**config.mk**
```make
export PLATFORM = asap7
export DESIGN_NAME = llc_burst_adaptor
export DESIGN_NICKNAME = d
export VERILOG_FILES = /design/src/rtl/llc_burst_adaptor.sv
export SDC_FILE = /design/constraint.sdc
export NUM_CORES = 1
export LEC_CHECK = 0
export ABC_AREA = 1
export BUFFER_PORTS_ARGS = -buffer_cell BUFx2_ASAP7_75t_R
export CAP_MARGIN = 20
export CORE_ASPECT_RATIO = 1.25
export CORE_MARGIN = 1
export CORE_UTILIZATION = 50
export CORNER = TC
export CTS_CLUSTER_SIZE = 25
export DETAILED_ROUTE_END_ITERATION = 8
export PLACE_DENSITY = 0.73
export SLEW_MARGIN = 0
export SYNTH_ARGS = -nofsm -noshare
export SYNTH_HDL_FRONTEND = slang
export SYNTH_SLANG_ARGS = --single-unit
export TNS_END_PERCENT = 50
```
**constraint.sdc**
```tcl
# times in ps, capacitances in fF
create_clock -name clk -period 422 [get_ports clk]
set_input_delay 21.1 -clock clk [delete_from_list [all_inputs] [get_ports clk]]
set_output_delay 21.1 -clock clk [all_outputs]
set_load 1 [all_outputs]
```
**src/rtl/llc_burst_adaptor.sv**
```systemverilog
// Cacheline-to-burst adaptor: carries one whole-line read or write request from the
// cache arbiter out as an in-order burst of BEAT_W transfers and reassembles read lines.
module llc_burst_adaptor #(
  parameter  int LINE_W = 256,
  parameter  int BEAT_W = 64,
  localparam int NBEATS = LINE_W / BEAT_W
) (
  input  logic              clk,
  input  logic              rst,
  input  logic              line_read_i,
  input  logic              line_write_i,
  input  logic [31:0]       line_addr_i,
  input  logic [LINE_W-1:0] line_wdata_i,
  output logic [LINE_W-1:0] line_rdata_o,
  output logic              line_resp_o,
  output logic              mem_read_o,
  output logic              mem_write_o,
  output logic [31:0]       mem_addr_o,
  output logic [BEAT_W-1:0] mem_wdata_o,
  input  logic [BEAT_W-1:0] mem_rdata_i,
  input  logic              mem_resp_i
);

  localparam int               CNT_W     = (NBEATS > 1) ? $clog2(NBEATS) : 1;
  localparam logic [CNT_W-1:0] LAST_BEAT = CNT_W'(NBEATS - 1);
  localparam logic [31:0]      ADDR_MASK = ~(32'(LINE_W / 8) - 32'd1);

  typedef enum logic [1:0] {
    IDLE     = 2'd0,
    RD_BURST = 2'd1,
    WR_BURST = 2'd2,
    DONE     = 2'd3
  } state_t;

  state_t              state_r;
  state_t              state_s;
  logic [CNT_W-1:0]    count_r;
  logic [31:0]         addr_r;
  logic [LINE_W-1:0]   wline_r;
  logic [LINE_W-1:0]   rline_r;
  logic                last_beat_s;

  assign last_beat_s = mem_resp_i && (count_r == LAST_BEAT);

  // State register
  always_ff @(posedge clk) begin
    if (rst) begin
      state_r <= IDLE;
    end else begin
      state_r <= state_s;
    end
  end

  // Next-state logic; write has priority over read when both are requested
  always_comb begin
    state_s = state_r;
    case (state_r)
      IDLE: begin
        if (line_write_i) begin
          state_s = WR_BURST;
        end else if (line_read_i) begin
          state_s = RD_BURST;
        end else begin
          state_s = IDLE;
        end
      end
      RD_BURST, WR_BURST: begin
        if (last_beat_s) begin
          state_s = DONE;
        end else begin
          state_s = state_r;
        end
      end
      DONE:    state_s = IDLE;
      default: state_s = IDLE;
    endcase
  end

  // Request capture, beat counting and read-line assembly
  always_ff @(posedge clk) begin
    if (rst) begin
      count_r <= '0;
      addr_r  <= 32'd0;
      wline_r <= '0;
      rline_r <= '0;
    end else begin
      case (state_r)
        IDLE: begin
          if (line_write_i) begin
            addr_r  <= line_addr_i & ADDR_MASK;
            wline_r <= line_wdata_i;
            count_r <= '0;
          end else if (line_read_i) begin
            addr_r  <= line_addr_i & ADDR_MASK;
            count_r <= '0;
          end
        end
        RD_BURST: begin
          if (mem_resp_i) begin
            rline_r[int'(count_r)*BEAT_W +: BEAT_W] <= mem_rdata_i;
            count_r <= count_r + CNT_W'(1);
          end
        end
        WR_BURST: begin
          if (mem_resp_i) begin
            count_r <= count_r + CNT_W'(1);
          end
        end
        default: begin
          count_r <= count_r;
        end
      endcase
    end
  end

  // Outputs decoded from registered state only; no line_* input reaches mem_* directly
  always_comb begin
    mem_read_o  = 1'b0;
    mem_write_o = 1'b0;
    line_resp_o = 1'b0;
    mem_wdata_o = '0;
    case (state_r)
      RD_BURST: mem_read_o = 1'b1;
      WR_BURST: begin
        mem_write_o = 1'b1;
        mem_wdata_o = wline_r[int'(count_r)*BEAT_W +: BEAT_W];
      end
      DONE:     line_resp_o = 1'b1;
      default: begin
        mem_read_o  = 1'b0;
        mem_write_o = 1'b0;
      end
    endcase
  end

  assign mem_addr_o   = addr_r;
  assign line_rdata_o = rline_r;

endmodule

```
==> impl_metrics.prom, run 1 <==
# TYPE chip_impl_metric gauge
chip_impl_metric{name="m2_length",unit="µm"} 3590
chip_impl_info{name="cts_root_buffer",value="BUFx8"} 1
chip_impl_metric{name="maxSlewHeadroom",unit=""} 0.277
chip_impl_metric{name="dr.first_iter.drc_count",unit=""} 630
chip_impl_metric{name="leakage",unit="nW"} 520
chip_impl_metric{name="clk_transition_reported_paths",unit="ps"} 18
chip_impl_metric{name="n_antenna_cell",unit=""} 0
chip_impl_metric{name="p_sw_frac",unit=""} 0.270
chip_impl_info{name="synth.top_cells.by_count",value="DFFHQNx1 (543), INVx1 (422), OA21x2 (385), OAI21x1 (259), AND2x2 (257)"} 1
chip_impl_metric{name="number_of_buffer_and_inverter_instances_along_the_worst_setup_path",unit=""} 2
chip_impl_metric{name="gp_routability_congestion",unit=""} 0.594
chip_impl_info{name="hp-start",value="rst"} 1
chip_impl_info{name="synthMostInstantiatedCell",value="DFFHQNx1"} 1
chip_impl_info{name="synth_comb_area_leader",value="compound AO/OA/AOI/OAI gates"} 1
chip_impl_metric{name="finalWorstPathRequiredPeriod",unit="ps"} 419
chip_impl_metric{name="synth_seq_cells",unit=""} 543
chip_impl_metric{name="port-buffer-count",unit=""} 701
chip_impl_metric{name="synth_top_area_frac",unit=""} 0.428
chip_impl_metric{name="grt_pass1_vias",unit=""} 28493
chip_impl_metric{name="synth_fa_ha_area_frac",unit=""} 0
chip_impl_info{name="postSynth.topFlopCell",value="DFFHQNx1"} 1
chip_impl_info{name="regToRegStartpoint",value="state_r[0]"} 1
chip_impl_metric{name="m4_wirelength",unit="µm"} 1740
chip_impl_metric{name="area.growth.synth_to_final",unit="%"} 45.1
chip_impl_metric{name="synthesis.instances",unit=""} 2749
chip_impl_metric{name="core.rowCount",unit=""} 112
chip_impl_metric{name="wl_m3",unit="µm"} 6060
chip_impl_metric{name="total_power",unit="mW"} 3.73
chip_impl_metric{name="postSynth.asyncResetShare",unit=""} 0
chip_impl_metric{name="synth-warning-count",unit=""} 1
chip_impl_metric{name="post-place-ws",unit="ps"} 82.2
chip_impl_metric{name="core-area",unit="µm²"} 733
chip_impl_metric{name="power.clock.fraction",unit=""} 0.308
chip_impl_metric{name="power_per_cell_area",unit="nW/µm²"} 6950
chip_impl_metric{name="cts-buffers-inserted",unit=""} 28
chip_impl_metric{name="floorplan.initialDensity",unit=""} 0.504
chip_impl_metric{name="switching_power",unit="mW"} 1.01
chip_impl_metric{name="htree_num_levels",unit=""} 1
chip_impl_info{name="worst_setup_path_startpoint",value="count_r[0]"} 1
chip_impl_metric{name="worst_ep_required_time",unit="ps"} 401
chip_impl_info{name="startpoint_type",value="flip-flop"} 1
chip_impl_metric{name="max_slew.worst_pin.slew",unit="ps"} 231
chip_impl_info{name="post_synth_main_area_contributors",value="DFFHQNx1 (43%), OA21x2 (11%), OAI21x1 (8.2%)"} 1
chip_impl_metric{name="proportion_of_layout_cells_with_a_drive_suffix_above_1",unit=""} 0.640
chip_impl_metric{name="dp_hpwl",unit="µm"} 6520
chip_impl_metric{name="syn_avg_cell_area",unit="µm²"} 0.134
chip_impl_metric{name="detailroute.via_count",unit=""} 34739
chip_impl_info{name="cp-end-kind",value="output port"} 1
chip_impl_metric{name="setup_violations",unit=""} 0
chip_impl_metric{name="dieHeight",unit="µm"} 32.4
chip_impl_metric{name="grt_max_degree",unit=""} 129
chip_impl_info{name="crit_path_cell_trace",value="NOR2x1, BUFx24, AOI22x1, AOI21x1, BUFx2"} 1
chip_impl_metric{name="route.final.wire_length",unit="µm"} 12200
chip_impl_info{name="path_class",value="reg2out"} 1
chip_impl_metric{name="max-clock-path-buffers",unit=""} 3
chip_impl_metric{name="top_level_ports",unit=""} 712
chip_impl_metric{name="proportion_of_power_drawn_by_combinational_gates",unit=""} 0.237
chip_impl_metric{name="remaining_drc_errors",unit=""} 0
chip_impl_metric{name="synth_xor_xnor_area_share",unit=""} 0.000434
chip_impl_info{name="timing.critical_path.slowest_stage_cell",value="DFFHQNx1"} 1
chip_impl_metric{name="synthDistinctLibCells",unit=""} 26
chip_impl_info{name="yosysTopAreaCell",value="DFFHQNx1"} 1
chip_impl_metric{name="drv_slew",unit=""} 0
chip_impl_metric{name="ir_drop",unit="V"} 0.00357
chip_impl_metric{name="finClkSkew",unit="ps"} 7.84
chip_impl_metric{name="num-nets-final",unit=""} 5184
chip_impl_info{name="timing.critical_path.max_delay_family",value="compound AO/OA/AOI/OAI gates"} 1
chip_impl_metric{name="avgRoutedWirePerCell",unit="µm"} 2.40
chip_impl_metric{name="crit_path_max_cell_delay",unit="ps"} 61
chip_impl_metric{name="maxClockFrequency",unit="MHz"} 2390
chip_impl_metric{name="final.setup.worst_slack",unit="ps"} 3.03
chip_impl_metric{name="cts_num_sinks",unit=""} 543
chip_impl_metric{name="max_cap_viol_count",unit=""} 0
chip_impl_metric{name="period_share",unit=""} 0.993
chip_impl_metric{name="first_pass_grt_wire_length",unit="µm"} 14900
chip_impl_metric{name="die_area",unit="µm²"} 853
chip_impl_info{name="cts_tree",value="done"} 1
chip_impl_metric{name="synth_simple_gate_area_frac",unit=""} 0.146
chip_impl_metric{name="grt_remaining_overflow",unit=""} 0
chip_impl_metric{name="via_count_normalized_by_instance_count",unit=""} 6.85
chip_impl_metric{name="antenna_violating_nets_post_route",unit=""} 0
chip_impl_metric{name="worstSkewPairLatency",unit="ps"} 100
chip_impl_metric{name="worst_ep_arrival_time",unit="ps"} 398
chip_impl_metric{name="cell_internal_pwr",unit="mW"} 2.72
chip_impl_info{name="outcome",value="finished, violations left"} 1
chip_impl_metric{name="final_hold_viol_count",unit=""} 3
chip_impl_metric{name="post_synth_instance_area",unit="µm²"} 370
chip_impl_info{name="rsz_0062_raised_after_global_routing",value="true"} 1
chip_impl_info{name="holdCritPathClass",value="in2reg"} 1
chip_impl_metric{name="final.hold.worst_slack",unit="ps"} -6.43
chip_impl_metric{name="drt-pass1-iter-count",unit=""} 4
chip_impl_metric{name="global_route.usage.total",unit=""} 0.135
chip_impl_metric{name="ys_seq_area_frac",unit=""} 0.428
chip_impl_metric{name="power.sequential.fraction",unit=""} 0.455
chip_impl_metric{name="die_w",unit="µm"} 26.3
chip_impl_metric{name="critical_path.max_fanout",unit=""} 66
chip_impl_info{name="failed_checks",value="negative hold slack"} 1
chip_impl_metric{name="synth_compound_gate_area_share",unit=""} 0.314
[tightest hold or removal path: stages]
cell	delay [ps]
BUFx6f	31
AOI21x1	17
OA21x2	18
BUFx2	17
[timing repair]
action | CTS | global route
endpoints found under the setup margin | 13 | 44
hold buffers | 715 | 782
setup buffers | 0 | 4
pin swaps | 0 | 3
resized for setup | 2 | 5
endpoints found under the hold margin | 543 | 521
[per-layer routing]
metal / track usage / part of all wire
M7: 0 / 0.00099
M6: 0 / 0.00066
M5: 0.0424 / 0.062
M4: 0.0532 / 0.14
M3: 0.278 / 0.50
M2: 0.283 / 0.30
[power groups by stage]
stage | combinational, mW | sequential (mW) | clock [mW]
final | 0.883 | 1.69 | 1.15
after global routing | 0.908 | 1.69 | 1.19
after CTS | 0.707 | 1.69 | 1.15
after detailed placement | 0.567 | 1.74 | 0
after global placement | 0.560 | 1.74 | 0
after floorplan | 0.441 | 1.74 | 0
[through the flow]
stage | area (µm²) | TNS, ps | hold WS (ps) | cells | util
CTS | 478 | 0 | -61.8 | 4283 | 0.652
floorplan | 370 | 0 | 27.6 | 2753 | -
global placement | 413 | 0 | 47.8 | 3519 | 0.564
global route | 536 | -269 | -7.27 | 5070 | 0.732
detailed placement | 413 | 0 | 48.0 | 3519 | 0.564
finish | 536 | 0 | -6.43 | 5070 | 0.732
[area by class of cell]
cell class | count | area, µm²
multi-input cells | 1561 | 170
inverters | 424 | 18.7
tie cells | 5 | 0.219
clock inverters | 4 | 0.671
well taps | 224 | 6.53
flip-flops and latches | 543 | 158
repair buffers | 2264 | 170
fillers | 2708 | 197
clock buffers | 45 | 12.1
[cells in the final DEF (no fill, tap or decap), drive strengths merged]
cell type | synthesis | layout
INV | 424 | 427
DFFHQN | 543 | 543
CKINVDC | 0 | 1
AOI211 | 27 | 27
OA21 | 385 | 385
AO21 | 1 | 1
OR3 | 1 | 1
XOR2 | 1 | 1
BUF | 220 | 2309
OAI21 | 259 | 259
AOI21 | 198 | 198
NOR2 | 290 | 290
NAND3 | 2 | 2
AOI22 | 64 | 64
NAND2 | 12 | 12
TIELO | 1 | 5
AND2 | 257 | 257
OA22 | 64 | 64
[flip-flops by register name, indices dropped and copies added, names as in the netlist]
register and count:
count_r 2, mem_addr_o 27, state_r 2, wline_r 256
line_rdata_o 256
[final timing paths]
kind / to / slack (ps) / cells past startpoint
setup / recovery: mem_wdata_o[43] / 3 / 5
hold / removal: wline_r[74] / -6 / 4
setup reg to reg: wline_r[128] / 44 / 7
hold reg to reg: line_rdata_o[119] / 68 / 2
[logic make-up (layout without fill, tap and decap cells)]
family | Yosys count | count (layout)
AOI/OAI and AO/OA | 998 | 998
xor gates and xnor gates | 1 | 1
buffers and inverters | 644 | 2737
DFF | 543 | 543
other | 1 | 5
and+or+nand+nor | 562 | 562
(Power assumes the default switching activity.)
==> inputs of run 2 (changes only) <==
- CTS_BUF_LIST: unset -> BUFx4_ASAP7_75t_R
==> impl_metrics.prom, run 2 (synthesis gave the netlist of run 1 again) <==
# TYPE chip_impl_metric gauge
chip_impl_metric{name="worst_ep_required_time",unit="ps"} 401
chip_impl_metric{name="remaining_drc_errors",unit=""} 0
chip_impl_metric{name="m4_wirelength",unit="µm"} 1860
chip_impl_info{name="route.top_layer_used",value="M7"} 1
chip_impl_metric{name="setup-tns-final",unit="ps"} 0
chip_impl_metric{name="leakage",unit="nW"} 528
chip_impl_metric{name="number_of_buffer_and_inverter_instances_along_the_worst_setup_path",unit=""} 3
chip_impl_metric{name="num-nets-final",unit=""} 5372
chip_impl_metric{name="via_count_normalized_by_instance_count",unit=""} 6.81
chip_impl_metric{name="power_per_cell_area",unit="nW/µm²"} 6790
chip_impl_metric{name="max-clock-path-buffers",unit=""} 3
chip_impl_metric{name="top_level_ports",unit=""} 712
chip_impl_metric{name="proportion_of_power_drawn_by_combinational_gates",unit=""} 0.244
chip_impl_metric{name="critical_path.max_fanout",unit=""} 64
chip_impl_metric{name="drv_slew",unit=""} 0
chip_impl_info{name="cp-end-kind",value="output port"} 1
chip_impl_metric{name="max_slew.worst_pin.slew",unit="ps"} 188
chip_impl_metric{name="avgRoutedWirePerCell",unit="µm"} 2.39
chip_impl_metric{name="final_hold_viol_count",unit=""} 102
chip_impl_metric{name="maxClockFrequency",unit="MHz"} 2410
chip_impl_metric{name="max_cap_viol_count",unit=""} 0
chip_impl_info{name="crit_path_cell_trace",value="BUFx3, NAND2x1, BUFx6f, OA22x2, AOI21x1, BUFx2"} 1
chip_impl_info{name="timing.critical_path.max_delay_family",value="buffers and inverters"} 1
chip_impl_metric{name="wl_m3",unit="µm"} 6260
chip_impl_info{name="cts_tree",value="done"} 1
chip_impl_metric{name="r2r_cells",unit=""} 7
chip_impl_metric{name="power.sequential.fraction",unit=""} 0.456
chip_impl_metric{name="core-area",unit="µm²"} 733
chip_impl_metric{name="core.rowCount",unit=""} 112
chip_impl_metric{name="cts-buffers-inserted",unit=""} 91
chip_impl_info{name="holdCritPathClass",value="in2reg"} 1
chip_impl_metric{name="cell_internal_pwr",unit="mW"} 2.66
chip_impl_metric{name="period_share",unit=""} 0.983
chip_impl_metric{name="maxSlewHeadroom",unit=""} 0.413
chip_impl_info{name="mostFrequentLayoutCell",value="BUFx2"} 1
chip_impl_metric{name="antenna_violating_nets_post_route",unit=""} 0
chip_impl_metric{name="first_pass_grt_wire_length",unit="µm"} 15100
chip_impl_metric{name="setup_violations",unit=""} 0
chip_impl_metric{name="final.hold.worst_slack",unit="ps"} -17.5
chip_impl_info{name="layout.cells.most_common_list",value="BUFx2 (2317), DFFHQNx1 (542), INVx1 (420)"} 1
chip_impl_info{name="cts_root_buffer",value="BUFx4"} 1
chip_impl_metric{name="worst_ep_arrival_time",unit="ps"} 394
chip_impl_metric{name="hold_path_depth",unit=""} 5
chip_impl_info{name="path_class",value="reg2out"} 1
chip_impl_metric{name="finClkSkew",unit="ps"} 9.10
chip_impl_metric{name="htree_num_levels",unit=""} 3
chip_impl_info{name="worst_r2r_endpoint",value="wline_r[238]"} 1
chip_impl_metric{name="p_sw_frac",unit=""} 0.284
chip_impl_metric{name="grt_pass1_vias",unit=""} 29091
chip_impl_metric{name="postPlaceCellArea",unit="µm²"} 413
chip_impl_metric{name="design_area",unit="µm²"} 547
chip_impl_metric{name="area.growth.synth_to_final",unit="%"} 48.1
chip_impl_metric{name="dp_hpwl",unit="µm"} 6520
chip_impl_metric{name="grt_remaining_overflow",unit=""} 0
chip_impl_metric{name="drt-pass1-iter-count",unit=""} 4
chip_impl_info{name="startpoint_type",value="flip-flop"} 1
chip_impl_metric{name="dr.first_iter.drc_count",unit=""} 730
chip_impl_info{name="hp-start",value="line_wdata_i[168]"} 1
chip_impl_metric{name="cts_num_sinks",unit=""} 543
chip_impl_info{name="timing.critical_path.slowest_stage_cell",value="DFFHQNx1"} 1
chip_impl_metric{name="r2r_slack",unit="ps"} 39
chip_impl_metric{name="clk_transition_reported_paths",unit="ps"} 20
chip_impl_info{name="regToRegStartpoint",value="state_r[0]"} 1
chip_impl_metric{name="die_area",unit="µm²"} 853
chip_impl_metric{name="gp_routability_congestion",unit=""} 0.594
chip_impl_metric{name="ir_drop",unit="V"} 0.00234
chip_impl_metric{name="floorplan.initialDensity",unit=""} 0.504
chip_impl_info{name="min_to",value="wline_r[168]"} 1
chip_impl_metric{name="finalWorstPathRequiredPeriod",unit="ps"} 415
chip_impl_metric{name="m2_length",unit="µm"} 3660
chip_impl_metric{name="n_antenna_cell",unit=""} 0
chip_impl_metric{name="crit_path_max_cell_delay",unit="ps"} 58
chip_impl_metric{name="port-buffer-count",unit=""} 701
chip_impl_metric{name="dieHeight",unit="µm"} 32.4
chip_impl_metric{name="global_route.usage.total",unit=""} 0.136
chip_impl_metric{name="switching_power",unit="mW"} 1.05
chip_impl_metric{name="worstSkewPairLatency",unit="ps"} 112
chip_impl_metric{name="power.clock.fraction",unit=""} 0.300
chip_impl_metric{name="proportion_of_layout_cells_with_a_drive_suffix_above_1",unit=""} 0.656
chip_impl_metric{name="detailroute.via_count",unit=""} 36032
chip_impl_info{name="worst_setup_path_startpoint",value="count_r[1]"} 1
chip_impl_info{name="failed_checks",value="negative hold slack"} 1
chip_impl_metric{name="grt_max_degree",unit=""} 129
chip_impl_metric{name="die_w",unit="µm"} 26.3
chip_impl_metric{name="total_power",unit="mW"} 3.71
chip_impl_info{name="outcome",value="finished, violations left"} 1
chip_impl_metric{name="route.final.wire_length",unit="µm"} 12600
run 2: cell count changes in the layout (fill, tap and decap cells not counted), moves of 2 or more:
cell / previous run / this run
BUFx4: 0 / 125
BUFx2: 2202 / 2317
BUFx16f: 26 / 1
INVx2: 0 / 20
BUFx24: 9 / 5
BUFx4f: 4 / 0
BUFx8: 3 / 0
BUFx10: 5 / 3
BUFx3: 32 / 34
run 2: worst min-delay path, delay by kind of cell:
| family | cells | cell delay (ps) |
|---|---|---|
| AOI/OAI and AO/OA | 1 | 23 |
| buffers and inverters | 4 | 68 |
run 2: routing by layer:
metal | vias up | global-route usage
M7 | - | 0.000722
M6 | 4 | 0
M5 | 12 | 0.0508
M4 | 779 | 0.0569
M3 | 3553 | 0.274
M2 | 18348 | 0.286
M1 | 13336 | -
run 2: final cells by class:
type	count	area [µm²]
clock inverter	22	1.34
clock buffer	124	12.7
fill	2603	186
tap	224	6.53
sequential	543	158
multi-input combinational	1561	170
inverter	424	18.7
timing repair buffer	2389	179
tie	5	0.219
run 2: metrics by stage:
step                setup slack, ps  instances   util
global placement               88.7       3519  0.564
CTS                           -4.09       4400  0.656
detailed placement             82.2       3519  0.564
global route                  -6.49       5292  0.746
floorplan                       176       2753      -
finish                         7.10       5292  0.746
run 2: how the worst max path moves through the flow:
| stage | depth (start not counted) | end |
|---|---|---|
| 3_5_place_dp | 7 | line_rdata_o[50] |
| 2_1_floorplan | 6 | mem_wdata_o[10] |
| 3_3_place_gp | 5 | wline_r[128] |
| 5_1_grt | 6 | mem_wdata_o[46] |
| 6_report | 6 | mem_wdata_o[57] |
| 4_1_cts | 6 | mem_wdata_o[46] |
run 2: power by group through the flow:
stage	clock (mW)	sequential, mW	combinational [mW]
finish	1.12	1.69	0.905
global route	1.16	1.70	0.929
CTS	1.09	1.69	0.712
detailed placement	0	1.74	0.567
global placement	0	1.74	0.560
floorplan	0	1.74	0.441
run 2: what timing repair did:
| action | 4_1_cts | 5_1_grt |
|---|---|---|
| endpoints found under the setup margin | 33 | 51 |
| gates resized for setup | 4 | 14 |
| gates cloned | 0 | 1 |
| setup buffers | 0 | 7 |
| hold buffers | 735 | 883 |
| hold endpoints to repair | 543 | 543 |
| pin swaps | 0 | 5 |
==> inputs of run 3 (changes only) <==
- PLACE_DENSITY: 0.73 -> 0.86
- SKIP_LAST_GASP: unset -> 1
==> impl_metrics.prom, run 3 (synthesis gave the netlist of run 1 again) <==
# TYPE chip_impl_metric gauge
chip_impl_metric{name="global_route.usage.total",unit=""} 0.144
chip_impl_metric{name="worst_ep_required_time",unit="ps"} 401
chip_impl_metric{name="htree_num_levels",unit=""} 3
chip_impl_metric{name="num-nets-final",unit=""} 5352
chip_impl_metric{name="switching_power",unit="mW"} 1.09
chip_impl_info{name="cts_tree",value="done"} 1
chip_impl_metric{name="leakage",unit="nW"} 520
chip_impl_metric{name="finalWorstPathRequiredPeriod",unit="ps"} 432
chip_impl_metric{name="grt_remaining_overflow",unit=""} 0
chip_impl_metric{name="cts-buffers-inserted",unit=""} 92
chip_impl_info{name="startpoint_type",value="flip-flop"} 1
chip_impl_metric{name="proportion_of_power_drawn_by_combinational_gates",unit=""} 0.247
chip_impl_metric{name="port-buffer-count",unit=""} 701
chip_impl_metric{name="grt_max_degree",unit=""} 87
chip_impl_metric{name="die_w",unit="µm"} 26.3
chip_impl_metric{name="dp.cells",unit=""} 3510
chip_impl_info{name="timing.critical_path.max_delay_family",value="compound AO/OA/AOI/OAI gates"} 1
chip_impl_metric{name="cell_internal_pwr",unit="mW"} 2.64
chip_impl_metric{name="period_share",unit=""} 1.02
chip_impl_metric{name="first_pass_grt_wire_length",unit="µm"} 15900
chip_impl_metric{name="drv_slew",unit=""} 28
chip_impl_metric{name="drt-pass1-iter-count",unit=""} 4
chip_impl_info{name="outcome",value="finished, violations left"} 1
chip_impl_metric{name="route.final.wire_length",unit="µm"} 14200
chip_impl_metric{name="floorplan.initialDensity",unit=""} 0.504
chip_impl_metric{name="max_slew.worst_pin.slew",unit="ps"} 338
chip_impl_metric{name="layoutNonFillerInstCount",unit=""} 5260
chip_impl_metric{name="core-area",unit="µm²"} 733
chip_impl_metric{name="power.sequential.fraction",unit=""} 0.457
chip_impl_info{name="route.top_layer_used",value="M7"} 1
chip_impl_metric{name="final_hold_viol_count",unit=""} 94
chip_impl_metric{name="m2_length",unit="µm"} 3880
chip_impl_metric{name="dr.first_iter.drc_count",unit=""} 840
chip_impl_info{name="path_class",value="reg2out"} 1
chip_impl_metric{name="cts_num_sinks",unit=""} 543
chip_impl_metric{name="finClkSkew",unit="ps"} 10.4
chip_impl_metric{name="antenna_violating_nets_post_route",unit=""} 0
chip_impl_metric{name="maxClockFrequency",unit="MHz"} 2320
chip_impl_info{name="failed_checks",value="negative hold slack, max-slew violations, negative setup slack"} 1
chip_impl_info{name="holdCritPathClass",value="in2reg"} 1
chip_impl_metric{name="core.rowCount",unit=""} 112
chip_impl_metric{name="final.hold.worst_slack",unit="ps"} -17.4
chip_impl_metric{name="area.growth.synth_to_final",unit="%"} 47.0
chip_impl_metric{name="m4_wirelength",unit="µm"} 2380
chip_impl_metric{name="n_antenna_cell",unit=""} 0
chip_impl_metric{name="dieHeight",unit="µm"} 32.4
chip_impl_metric{name="grt_pass1_vias",unit=""} 29291
chip_impl_info{name="cp-end-kind",value="output port"} 1
chip_impl_info{name="layout.cells.most_common_list",value="BUFx2 (2308), DFFHQNx1 (542), INVx1 (420)"} 1
chip_impl_metric{name="maxSlewHeadroom",unit=""} -0.0550
chip_impl_metric{name="p_sw_frac",unit=""} 0.292
chip_impl_metric{name="top_level_ports",unit=""} 712
chip_impl_metric{name="proportion_of_layout_cells_with_a_drive_suffix_above_1",unit=""} 0.655
chip_impl_metric{name="clk_transition_reported_paths",unit="ps"} 21
chip_impl_metric{name="power.clock.fraction",unit=""} 0.297
chip_impl_info{name="crit_path_cell_trace",value="INVx2, NOR2x2, BUFx12f, AOI22x1, AOI21x1, BUFx2"} 1
chip_impl_metric{name="max-clock-path-buffers",unit=""} 3
chip_impl_metric{name="detailroute.via_count",unit=""} 38085
chip_impl_metric{name="post-place-ws",unit="ps"} 90.1
chip_impl_metric{name="dp_hpwl",unit="µm"} 6170
chip_impl_metric{name="setup_violations",unit=""} 20
chip_impl_info{name="cts_root_buffer",value="BUFx4"} 1
chip_impl_info{name="timing.critical_path.slowest_stage_cell",value="DFFHQNx1"} 1
chip_impl_metric{name="total_power",unit="mW"} 3.72
chip_impl_metric{name="max_cap_viol_count",unit=""} 0
chip_impl_metric{name="critical_path.max_fanout",unit=""} 49
chip_impl_metric{name="power_per_cell_area",unit="nW/µm²"} 6850
chip_impl_metric{name="crit_path_max_cell_delay",unit="ps"} 58
chip_impl_metric{name="die_area",unit="µm²"} 853
chip_impl_info{name="mostFrequentLayoutCell",value="BUFx2"} 1
chip_impl_metric{name="gp_routability_congestion",unit=""} 0.567
chip_impl_metric{name="number_of_buffer_and_inverter_instances_along_the_worst_setup_path",unit=""} 3
chip_impl_metric{name="via_count_normalized_by_instance_count",unit=""} 7.24
chip_impl_metric{name="final.setup.worst_slack",unit="ps"} -9.86
chip_impl_metric{name="wl_m3",unit="µm"} 6850
chip_impl_metric{name="remaining_drc_errors",unit=""} 0
chip_impl_metric{name="worstSkewPairLatency",unit="ps"} 112
chip_impl_metric{name="ir_drop",unit="V"} 0.00256
chip_impl_metric{name="worst_ep_arrival_time",unit="ps"} 411
chip_impl_metric{name="avgRoutedWirePerCell",unit="µm"} 2.69
==> run 3: what timing repair did <==
item                                    4_1_cts  5_1_grt
cloned                                        0        1
pin swaps                                     0        9
setup buffers                                 0        5
gates resized for setup                       2        8
endpoints found under the setup margin       59       42
hold buffers                                731      878
hold endpoints to repair                    543      543
==> run 3: path summary, 6_finish.rpt <==
kind,start,slack (ps),endpoint,depth (start not counted)
max,count_r[0],-10,mem_wdata_o[54],6
min,line_wdata_i[25],-17,wline_r[25],5
max reg2reg,state_r[0],36,wline_r[247],6
min reg2reg,line_rdata_o[197],69,line_rdata_o[197],2
==> run 3: metal layers <==
| layer | vias to the layer above | global-route usage |
|---|---|---|
| M7 | - | 0 |
| M6 | 2 | 0 |
| M4 | 954 | 0.0598 |
| M1 | 13284 | - |
| M3 | 4651 | 0.293 |
| M5 | 4 | 0.0522 |
| M2 | 19190 | 0.300 |
==> run 3: through the flow <==
step	instance area (µm²)	TNS (ps)	utilization	hold slack, ps
after floorplan	370	0	-	27.6
after global placement	412	0	0.562	47.4
after detailed placement	412	0	0.562	47.9
after CTS	479	0	0.653	-73.4
after global routing	543	-212	0.741	-26.9
final	543	-71.4	0.741	-17.4
==> run 3: power by group through the flow <==
stage	Combinational [mW]	Sequential [mW]	Clock [mW]
detailed placement	0.563	1.74	0
global route	0.935	1.70	1.14
CTS	0.707	1.69	1.06
floorplan	0.441	1.74	0
global placement	0.559	1.74	0
finish	0.919	1.70	1.10
==> run 3: cell type report <==
cell class,instances,area (µm²)
Tap cell,224,6.53
Clock inverter,15,1.01
Inverter,424,18.7
Fill cell,2079,190
Timing Repair Buffer,2368,176
Clock buffer,120,12.2
Multi-Input combinational cell,1561,170
Sequential cell,543,158
Tie cell,5,0.219
==> run 3: tightest hold or removal path: cells and delay by family <==
kind	cells	cell delay [ps]
compound gates	1	22
buf+inv	4	68
